File: config.mk
export PLATFORM = ihp-sg13g2
export DESIGN_NAME = key_sel_filter
export DESIGN_NICKNAME = d
export VERILOG_FILES = /design/src/rtl/key_sel_filter.sv
export SDC_FILE = /design/constraint.sdc
export NUM_CORES = 1
export LEC_CHECK = 0
export BUFFER_PORTS_ARGS = -buffer_cell sg13g2_buf_2
export CAP_MARGIN = 20
export CORE_MARGIN = 22
export CORE_UTILIZATION = 30
export DETAILED_ROUTE_END_ITERATION = 8
export SETUP_SLACK_MARGIN = 0.2
export SKIP_LAST_GASP = 1
export SYNTH_ARGS = -nofsm -noshare
export SYNTH_HDL_FRONTEND = slang
export SYNTH_SLANG_ARGS = --single-unit
File: constraint.sdc
create_clock -name sys_clk -period 1.4 [get_ports sys_clk]
set_input_delay 0.07 -clock sys_clk [delete_from_list [all_inputs] [get_ports sys_clk]]
set_output_delay 0.07 -clock sys_clk [all_outputs]
set_load 0.005 [all_outputs]
File: src/rtl/key_sel_filter.sv
// key_sel_filter: synchronised, debounced active-low key front end
// giving a one-cycle press pulse and a toggling mux select level.
module key_sel_filter #(
  parameter int CNT_MAX = 999_999
) (
  input  logic sys_clk,
  input  logic sys_rst_n,
  input  logic key_in,
  output logic key_flag,
  output logic key_state,
  output logic sel_out
);

  localparam int CW = $clog2(CNT_MAX + 1);
  localparam logic [CW-1:0] CMAX = CW'(CNT_MAX);

  typedef enum logic [1:0] {
    IDLE,
    P_FILTER,
    DOWN,
    R_FILTER
  } state_t;

  state_t        r_state;
  state_t        w_state_nxt;
  logic [CW-1:0] r_cnt;
  logic [CW-1:0] w_cnt_nxt;
  logic          r_key_d1;
  logic          r_key_s;
  logic          r_flag;
  logic          r_kstate;
  logic          r_sel;
  logic          w_flag_nxt;
  logic          w_kstate_nxt;
  logic          w_sel_nxt;
  logic          w_cnt_done;

  // Two-flop synchroniser, idles at released (1).
  always_ff @(posedge sys_clk or negedge sys_rst_n) begin
    if (!sys_rst_n) begin
      r_key_d1 <= 1'b1;
      r_key_s  <= 1'b1;
    end else begin
      r_key_d1 <= key_in;
      r_key_s  <= r_key_d1;
    end
  end

  always_ff @(posedge sys_clk or negedge sys_rst_n) begin
    if (!sys_rst_n) begin
      r_state  <= IDLE;
      r_cnt    <= '0;
      r_flag   <= 1'b0;
      r_kstate <= 1'b0;
      r_sel    <= 1'b0;
    end else begin
      r_state  <= w_state_nxt;
      r_cnt    <= w_cnt_nxt;
      r_flag   <= w_flag_nxt;
      r_kstate <= w_kstate_nxt;
      r_sel    <= w_sel_nxt;
    end
  end

  assign w_cnt_done = (r_cnt == CMAX);

  always_comb begin
    w_state_nxt  = r_state;
    w_cnt_nxt    = r_cnt;
    w_flag_nxt   = 1'b0;
    w_kstate_nxt = r_kstate;
    w_sel_nxt    = r_sel;
    unique case (r_state)
      IDLE: begin
        w_cnt_nxt = '0;
        if (!r_key_s) begin
          w_state_nxt = P_FILTER;
        end
      end
      P_FILTER: begin
        if (r_key_s) begin
          w_state_nxt = IDLE;
          w_cnt_nxt   = '0;
        end else if (w_cnt_done) begin
          w_state_nxt  = DOWN;
          w_cnt_nxt    = '0;
          w_flag_nxt   = 1'b1;
          w_kstate_nxt = 1'b1;
          w_sel_nxt    = ~r_sel;
        end else begin
          w_cnt_nxt = r_cnt + 1'b1;
        end
      end
      DOWN: begin
        w_cnt_nxt = '0;
        if (r_key_s) begin
          w_state_nxt = R_FILTER;
        end
      end
      R_FILTER: begin
        // A bounce back low returns silently; no second flag.
        if (!r_key_s) begin
          w_state_nxt = DOWN;
          w_cnt_nxt   = '0;
        end else if (w_cnt_done) begin
          w_state_nxt  = IDLE;
          w_cnt_nxt    = '0;
          w_kstate_nxt = 1'b0;
        end else begin
          w_cnt_nxt = r_cnt + 1'b1;
        end
      end
      default: begin
        w_state_nxt = IDLE;
        w_cnt_nxt   = '0;
      end
    endcase
  end

  assign key_flag  = r_flag;
  assign key_state = r_kstate;
  assign sel_out   = r_sel;

endmodule

==> results of run 1 <==
state kept, by name, indices dropped and copies added, names as in the netlist:
signal     count
r_key_s        1
key_state      1
r_key_d1       1
r_state        2
r_cnt         20
sel_out        1
key_flag       1
cells by family (layout without fill, tap and decap cells):
kind of cell / Yosys count / count (layout) / share of synthesized area (%)
AO/OA/AOI/OAI: 2 / 2 / 0.8890
XOR/XNOR: 21 / 21 / 13.60
buffers and inverters: 6 / 31 / 1.538
flip-flops: 27 / 27 / 59.03
AND/OR/NAND/NOR: 61 / 61 / 24.94
layer usage:
metal	GRT usage, %	vias up	wire, um
Metal5	0	-	0
Metal4	0	0	97
Metal3	4.208	13	1252
Metal2	7.098	384	1865
Metal1	-	459	-
worst paths after layout:
| path | start | slack (ns) | cells past startpoint | to |
|---|---|---|---|---|
| max reg2reg | r_cnt[11]$_DFF_PN0_ | 0.22 | 6 | key_state$_DFFE_PN0P_ |
| min in group sys_clk | r_key_d1$_DFF_PN1_ | 0.20 | 0 | r_key_s$_DFF_PN1_ |
| max in group asynchronous | sys_rst_n | 1.02 | 2 | r_state[0]$_DFFE_PN0P_ |
| max | r_cnt[11]$_DFF_PN0_ | 0.22 | 6 | key_state$_DFFE_PN0P_ |
| min reg2reg | r_key_d1$_DFF_PN1_ | 0.20 | 0 | r_key_s$_DFF_PN1_ |
| min | sys_rst_n | 0.08 | 1 | r_key_d1$_DFF_PN1_ |
cell type report:
| type | instances | area, um^2 |
|---|---|---|
| multi-input combinational | 84 | 894.5 |
| clock inverter | 1 | 5.443 |
| sequential | 27 | 1344 |
| fill | 465 | 4632 |
| inverter | 5 | 27.22 |
| timing repair buffer | 20 | 168.7 |
| clock buffer | 5 | 72.58 |
cells in the final DEF, fill, tap and decap left out, types with 4 or more instances in the layout:
| cell | n |
|---|---|
| xnor2_1 | 8 |
| buf_2 | 8 |
| nand4_1 | 7 |
| nor4_2 | 4 |
| dfrbpq_2 | 12 |
| nor2_1 | 21 |
| buf_4 | 5 |
| nand2_1 | 10 |
| dfrbpq_1 | 15 |
| xor2_1 | 13 |
| nand3_1 | 8 |
| inv_1 | 6 |
| buf_1 | 11 |
power by group:
group	switching (mW)	total (mW)	internal [mW]
logic	0.0174	0.0250	0.00759
registers	0.00331	1.05	1.04
clock network	0.160	0.294	0.134
total	0.181	1.37	1.19
Yosys cell counts:
cell / number
dfrbpq_1: 27
nor3_2: 1
xnor2_1: 8
nand4_1: 7
nand3_1: 8
nand2_1: 10
nor4_1: 1
nand2b_1: 3
a22oi_1: 1
xor2_1: 13
nor3_1: 1
nor2_1: 21
buf_1: 1
inv_1: 5
and2_1: 2
or2_1: 3
nor2_2: 1
o21ai_1: 1
nor4_2: 3
through the flow:
stage | total power, mW | std cells | area, um^2
after floorplan | 1.069 | 117 | 2241
after global placement | 1.083 | 127 | 2322
after detailed placement | 1.084 | 127 | 2322
after CTS | 1.375 | 136 | 2437
after global routing | 1.405 | 142 | 2513
final | 1.368 | 142 | 2513
timing repair:
action / 4_1_cts / 5_1_grt
cloned: 0 / 0
hold buffers: 1 / 0
gates resized for setup: 1 / 13
endpoints found under the setup margin: 3 / 12
hold endpoints to repair: 1 / 0
pin swaps: 2 / 10
setup buffers: 2 / 6
critical path, delay by kind of cell, from the launching register on:
| kind | cells | cell delay [ns] |
|---|---|---|
| and+or+nand+nor | 4 | 0.63 |
| DFF | 1 | 0.22 |
| AOI/OAI and AO/OA | 1 | 0.07 |
| buffers and inverters | 1 | 0.12 |
==> flow_summary.toml, run 1 <==
[outcome]
outcome = "complete, no violations"

[global_routing]
grt_pass1_wl_mm = 5.155
grt_start_max_net_pins = 9
antenna_found_initial = 0
grt_overflow_total = 0
grt_usage_pct = 2.737
first_global_vias = 861

[cts]
cts_root_buf = "buf_4"
clkSinkCount = 27
cts.clk_slew.worst_paths_ns = 0.05
h-tree-depth = 2
cts_tree = "done"
clock_latency_ns = 0.20
cts_max_path_buffers = 2
cts_buffers = 5

[routing]
ant_nets = 0
drt_iter0_drc = 32
drt_wl_total_mm = 3.215
routed_via_density = 6.028
drtPass1Iterations = 4
wl_per_cell_um = 22.64
drc = 0
vias = 856

[sta]
clock_skew_ns = 0.003204
setup_viol_count_final = 0
fin_crit_ns = 1.176
finalHoldViolations = 0
fin_ws_ns = 0.2238
finalSetupTns_ns = 0
rsz0062_at_grt = "true"
drv_fanout = 0
holdWs_ns = 0.07762
max_freq_mhz = 850.2
worstMarginPinSlew_ns = 0.2455
final-max-slew-violation-count = 0
relSlewSlack_pct = 90.21
min_period_over_period_pct = 84.02

[placed_design]
io_buffers = 5
place_ws_ns = 0.1723
place.gp.congestion = 0.4824
hpwl_mm = 2.319

[worst_setup_path]
arrival_ns = 1.24
cpPeakStageDelay_ns = 0.23
critPathKind = "reg -> reg"
endpoint_kind = "flop"
worst_path_most_repeated_cell = "or2_1"
crit_required_ns = 1.47
path_cells = "or2_1 > nor4_2 > nand4_1 > buf_2 > or2_1 > a22oi_1"
start_kind = "flop"
cp_max_fo = 6
slowest_stage = "nor4_2"

[layout]
syn2layout_area_growth_pct = 12.15
layout-drive-gt1-share_pct = 21.83
n_antenna_cell = 0
finalNetCount = 146
final_util_pct = 35.17

[synth]
yosys.cell_types.count = 19
synth-seq-area-share_pct = 59.03
syn_area_per_cell_um2 = 19.15
yosys-top-cells-area = "dfrbpq_1 (59%), xor2_1 (8.4%), nor2_1 (6.8%), xnor2_1 (5.2%), nand4_1 (3.4%)"
yosysWarnings = 1
syn-cell-area_um2 = 2241
synth_largest_area_cell = "dfrbpq_1"
synthCells = 117
netlist.area_leader.share_pct = 59.03
ys_ff_latch = 27
syn_nets = 120

[power]
power_density_nw_per_um2 = 544.2
p_leak_nw = 296.3
irDropWorstVdd_mv = 4.372

[floorplan]
dieArea_um2 = 17010
tap_cells = 0
io-pin-count = 6
die_h_um = 130.4
initial_core_util_pct = 31.36
row_count = 22
placeableCoreArea_um2 = 7145
die_width_um = 130.4

[hold_path]
hp-class = "in -> async"

[run]
drv_cap = 0
No activity file was read; power rests on OpenSTA's default activity.
==> run 2, diff against run 1 <==
--- a/config.mk
+++ b/config.mk
@@ -5,6 +5,7 @@
 export SDC_FILE = /design/constraint.sdc
 export NUM_CORES = 1
 export LEC_CHECK = 0
+export ABC_AREA = 1
 export BUFFER_PORTS_ARGS = -buffer_cell sg13g2_buf_2
 export CAP_MARGIN = 20
 export CORE_MARGIN = 22
==> constraint.sdc (replaced) <==
create_clock -name sys_clk -period 1.2 [get_ports sys_clk]
set_input_delay 0.06 -clock sys_clk [delete_from_list [all_inputs] [get_ports sys_clk]]
set_output_delay 0.06 -clock sys_clk [all_outputs]
set_load 0.005 [all_outputs]
==> flow_summary.toml, run 2 <==
[synth]
syn_nets = 139
yosys.cell_types.count = 20
syn-cell-area_um2 = 2228
synth-seq-area-share_pct = 59.36
yosysWarnings = 1
synth_largest_area_cell = "dfrbpq_1"
yosys-top-cells-area = "dfrbpq_1 (59%), nor2_1 (8.5%), nor3_1 (6.5%), inv_1 (5.6%), nand3_1 (3.7%)"
ys_ff_latch = 27
syn_area_per_cell_um2 = 16.38
synth_common_cells = "dfrbpq_1 (27), nor2_1 (26), inv_1 (23), nor3_1 (16)"
netlist.area_leader.share_pct = 59.36
yosysMostFrequentCell = "dfrbpq_1"
synthFlopType = "dfrbpq_1"
synthCells = 136

[routing]
wl_per_cell_um = 18.23
wl_metal2_mm = 2.225
ant_nets = 0
drt_iter0_drc = 9
wl_metal4_um = 99
routed_via_density = 5.166
highest_layer = "Metal4"
drc = 0
drtPass1Iterations = 4
drt_wl_total_mm = 3.738
vias = 1059
metal3WireLength_mm = 1.413

[cts]
clkSinkCount = 27
cts_root_buf = "buf_4"
cts_tree = "done"
cts_buffers = 5
cts.clk_slew.worst_paths_ns = 0.05
cts_max_path_buffers = 2
h-tree-depth = 2
clock_latency_ns = 0.19

[sta]
fin_ws_ns = -0.3290
setup_viol_count_final = 13
worstMarginPinSlew_ns = 0.2239
fin_crit_ns = 1.529
max_freq_mhz = 654.0
rsz0062_at_grt = "true"
min_period_over_period_pct = 127.4
finalHoldViolations = 0
clock_skew_ns = 0.008109
final-max-slew-violation-count = 0
drv_fanout = 0
relSlewSlack_pct = 91.07
finalSetupTns_ns = -3.228
holdWs_ns = 0.09376

[worst_setup_path]
endpoint_kind = "flop"
start_kind = "flop"
arrival_ns = 1.59
critPathKind = "reg -> reg"
cp_max_fo = 2
worst_path_most_repeated_cell = "nor3_2"
slowest_stage = "dfrbpq_1"
cpPeakStageDelay_ns = 0.19
path_cells = "nand2_2 > nor3_2 > nand4_1 > nor3_2 > nand3_1 > nor3_2 > nand3_1 > buf_2 > nor2_2 > and2_1 > nor2_1 > nor3_1"
crit_required_ns = 1.26

[outcome]
outcome = "complete, but fails checks"
failed_checks = "setup timing"

[floorplan]
die_width_um = 130.2
dieArea_um2 = 16950
tap_cells = 0
row_count = 22
initial_core_util_pct = 31.18
io-pin-count = 6
die_h_um = 130.2
placeableCoreArea_um2 = 7145

[power]
power_density_nw_per_um2 = 546.6
p_leak_nw = 273.3
netSwitchingFraction_pct = 13.18
power_frac_comb_pct = 2.5
power.share.clock_pct = 22.3
p_seq_share_pct = 75.3
internal_power_mw = 1.407
switchingPower_uw = 213.6
irDropWorstVdd_mv = 3.919

[placed_design]
place.gp.congestion = 0.4731
placed_area_um2 = 2498
io_buffers = 5
dp_cells = 171
hpwl_mm = 2.414
place_ws_ns = -0.2952

[layout]
fillerInstances = 445
syn2layout_area_growth_pct = 33.06
final_common_cell = "buf_1"
finalNetCount = 207
n_antenna_cell = 0
top_regs = "r_cnt x20, r_state x2"
multiInputGateArea_um2 = 885.4
final_area_um2 = 2965
layout-drive-gt1-share_pct = 31.22
largest_register_ffs = 20
final_cell_count_no_fill = 205
regMostFlops = "r_cnt"
final_cell_mix = "buf_1 (45), dfrbpq_1 (24), nor2_1 (21)"
ff_latch_area_um2 = 1328

[global_routing]
first_global_vias = 1042
grt_start_max_net_pins = 9
antenna_found_initial = 0
grt_pass1_wl_mm = 5.860
grt_usage_pct = 2.936
grt_overflow_total = 0

[run]
drv_cap = 0

[hold_path]
hp-class = "in -> async"
## run 2: cell types whose count changed after synthesis, moves of 2 or more
cell | previous run | this run
inv_1 | 5 | 23
nand2_2 | 0 | 2
nand2b_1 | 3 | 0
nand4_1 | 7 | 2
nor2_1 | 21 | 26
nor2b_1 | 0 | 3
nor3_1 | 1 | 16
nor3_2 | 1 | 4
nor4_2 | 3 | 0
o21ai_1 | 1 | 4
or2_1 | 3 | 0
xnor2_1 | 8 | 0
xor2_1 | 13 | 2
## run 2: area by class of cell
class                      count  area share (%)
inverter                      23           4.957
sequential                    27           44.80
multi-input combinational     85           29.87
clock buffer                   7           2.938
clock inverter                 1          0.1836
timing repair buffer          62           17.26
## run 2: through the flow
step	util [%]	total power, mW
after CTS	38.57	1.625
after global routing	41.49	1.660
final	41.49	1.621
after detailed placement	34.97	1.270
after floorplan	-	1.248
after global placement	34.97	1.269
## run 2: routing by layer
| layer | vias to the layer above | track usage (%) |
|---|---|---|
| Metal5 | - | 0 |
| Metal4 | 0 | 0 |
| Metal3 | 23 | 4.510 |
| Metal2 | 442 | 7.613 |
| Metal1 | 594 | - |
## run 2: logic make-up (layout without fill, tap and decap cells)
logic type      Yosys count  count (layout)  synth area share (%)
simple gates             77              77                 30.78
buf+inv                  24              93                 5.945
compound gates            6               6                 2.606
xor+xnor                  2               2                 1.303
flops                    27              27                 59.36
## run 2: path summary, 6_finish.rpt
path	startpoint	end	slack, ns	cells past startpoint
worst max-delay path	r_cnt[1]$_DFF_PN0_	r_cnt[17]$_DFF_PN0_	-0.33	12
worst min-delay path	sys_rst_n	r_cnt[16]$_DFF_PN0_	0.09	1
worst max register to register	r_cnt[1]$_DFF_PN0_	r_cnt[17]$_DFF_PN0_	-0.33	12
worst min register to register	r_key_d1$_DFF_PN1_	r_key_s$_DFF_PN1_	0.20	0
max in group asynchronous	sys_rst_n	r_cnt[14]$_DFF_PN0_	0.82	2
min in group sys_clk	r_key_d1$_DFF_PN1_	r_key_s$_DFF_PN1_	0.20	0
## run 2: critical path: cells and delay by family, from the launching register on
family	cells	cell delay, ns
and+or+nand+nor	11	1.08
DFF	1	0.19
buffers and inverters	1	0.11
## run 2: repair_timing
| item | in CTS | in global routing |
|---|---|---|
| setup endpoints to repair | 20 | 23 |
| setup buffers | 17 | 8 |
| gates cloned | 0 | 0 |
| endpoints found under the hold margin | 1 | 0 |
| gates resized for setup | 10 | 34 |
| pin swaps | 4 | 8 |
| hold buffers | 1 | 0 |
## run 2: power groups by stage
stage / clock, mW / sequential, mW / combinational [mW]
after floorplan: 0 / 1.24 / 0.0108
after global placement: 0 / 1.24 / 0.0329
after detailed placement: 0 / 1.24 / 0.0332
after CTS: 0.370 / 1.22 / 0.0358
after global routing: 0.398 / 1.22 / 0.0439
final: 0.361 / 1.22 / 0.0398
==> run 3, diff against run 2 <==
--- a/config.mk
+++ b/config.mk
@@ -8,9 +8,13 @@
 export ABC_AREA = 1
 export BUFFER_PORTS_ARGS = -buffer_cell sg13g2_buf_2
 export CAP_MARGIN = 20
+export CELL_PAD_IN_SITES_DETAIL_PLACEMENT = 0
+export CELL_PAD_IN_SITES_GLOBAL_PLACEMENT = 2
 export CORE_MARGIN = 22
 export CORE_UTILIZATION = 30
 export DETAILED_ROUTE_END_ITERATION = 8
+export PLACE_DENSITY_LB_ADDON = 0.1
+export RECOVER_POWER = 25
 export SETUP_SLACK_MARGIN = 0.2
 export SKIP_LAST_GASP = 1
 export SYNTH_ARGS = -nofsm -noshare
==> flow_summary.toml, run 3 (same netlist as run 2, synthesis figures left out) <==
[outcome]
outcome = "complete, but fails checks"
failed_checks = "setup timing"

[floorplan]
dieArea_um2 = 16950
placeableCoreArea_um2 = 7145
row_count = 22
tap_cells = 0
die_width_um = 130.2
initial_core_util_pct = 31.18
io-pin-count = 6
die_h_um = 130.2

[worst_setup_path]
startpoint = "r_cnt[1]$_DFF_PN0_"
reg2reg_to = "r_cnt[3]$_DFF_PN0_"
reg2reg_depth = 19
reg2reg_slack_ns = -0.35
arrival_ns = 1.62
critPathKind = "reg -> reg"
cp_max_fo = 2
crit_required_ns = 1.27
reg2reg_from = "r_cnt[1]$_DFF_PN0_"
start_kind = "flop"
endpoint_kind = "flop"

[routing]
drt_iter0_drc = 31
vias = 1138
ant_nets = 0
drc = 0
drt_wl_total_mm = 4.126
routed_via_density = 5.013
drtPass1Iterations = 4
wl_per_cell_um = 18.18

[sta]
final-max-slew-violation-count = 0
finalHoldViolations = 0
relSlewSlack_pct = 90.34
rsz0062_at_grt = "true"
min_period_over_period_pct = 129.4
clock_skew_ns = 0.003477
max_freq_mhz = 643.8
worstMarginPinSlew_ns = 0.2422
fin_crit_ns = 1.553
drv_fanout = 0
fin_ws_ns = -0.3533
setup_viol_count_final = 21

[cts]
clkSinkCount = 27
cts_buffers = 5
cts_max_path_buffers = 2
h-tree-depth = 2
cts_tree = "done"
cts.clk_slew.worst_paths_ns = 0.05
clock_latency_ns = 0.20
cts_root_buf = "buf_4"

[power]
finalPower_mw = 1.613
p_leak_nw = 261.2
power_density_nw_per_um2 = 517.4
irDropWorstVdd_mv = 3.784

[layout]
regMostFlops = "r_cnt"
final_cell_mix = "buf_1 (67), dfrbpq_1 (25), nor2_1 (19)"
n_antenna_cell = 0
layout-drive-gt1-share_pct = 27.31
syn2layout_area_growth_pct = 39.90
top_regs = "r_cnt x20, r_state x2"
largest_register_ffs = 20
final_util_pct = 43.63
finalNetCount = 231
final_common_cell = "buf_1"

[global_routing]
grt_pass1_wl_mm = 6.753
grt_start_max_net_pins = 9
grt_overflow_total = 0
antenna_found_initial = 0
grt_usage_pct = 3.469
first_global_vias = 1165

[placed_design]
io_buffers = 5
hpwl_mm = 2.709
place.gp.congestion = 0.4732

[run]
drv_cap = 0

[hold_path]
hp-class = "in -> async"
[run 3: per-layer routing]
metal   global-route usage, %  wire length [um]  vias to the layer above
Metal1                      -                 -                      643
Metal2                  8.453              2300                      485
Metal3                  5.740              1776                       10
Metal4                      0                49                        0
Metal5                      0                 0                        -
[run 3: critical path, stage by stage, from the launching register on]
cell,delay [ns]
dfrbpq_2,0.20
nand2_2,0.06
buf_1,0.07
buf_1,0.06
buf_1,0.06
buf_1,0.06
buf_1,0.06
buf_1,0.06
buf_1,0.07
buf_1,0.07
buf_1,0.07
buf_1,0.06
buf_1,0.06
buf_1,0.06
buf_1,0.06
buf_1,0.06
buf_2,0.07
nor2_1,0.08
nor2_1,0.05
nor3_1,0.09
[run 3: where the power goes]
group          internal, mW  switching, mW  total [mW]
clock                 0.157          0.195       0.352
combinational        0.0144         0.0272      0.0416
sequential             1.22        0.00272        1.22
[run 3: how the worst max path moves through the flow]
stage,end,slack (ns),cells after the start
finish,r_cnt[3]$_DFF_PN0_,-0.35,19
detailed placement,r_cnt[17]$_DFF_PN0_,-0.31,12
floorplan,r_cnt[19]$_DFF_PN0_,-0.35,11
CTS,r_cnt[17]$_DFF_PN0_,-0.32,12
global placement,r_cnt[17]$_DFF_PN0_,-0.26,12
global route,r_cnt[17]$_DFF_PN0_,-0.48,12
[run 3: through the flow]
stage / worst slack (ns) / setup TNS [ns] / hold WS, ns / cells / instance area, um^2
after floorplan: -0.3458 / -1.500 / 0.1108 / 136 / 2235
after global placement: -0.2569 / -1.265 / 0.1746 / 173 / 2513
after detailed placement: -0.3089 / -1.644 / 0.1707 / 173 / 2513
after CTS: -0.3183 / -4.237 / 0.1050 / 221 / 2963
after global routing: -0.4821 / -7.666 / 0.2078 / 227 / 3117
final: -0.3533 / -5.018 / 0.1893 / 227 / 3117
[run 3: final cells by class]
class	count	area [um^2]
sequential	27	1326
timing repair buffer	86	694.9
clock buffer	5	72.58
inverter	23	148.8
clock inverter	1	5.443
fill	461	4028
multi-input combinational	85	869.1
[run 3: what timing repair did]
item                                   CTS  global route
setup endpoints to repair               17            24
pin swaps                                4            11
setup buffers                           41             6
hold buffers                             1             0
endpoints found under the hold margin    1             0
gates cloned                             0             0
resized for setup                       21            24
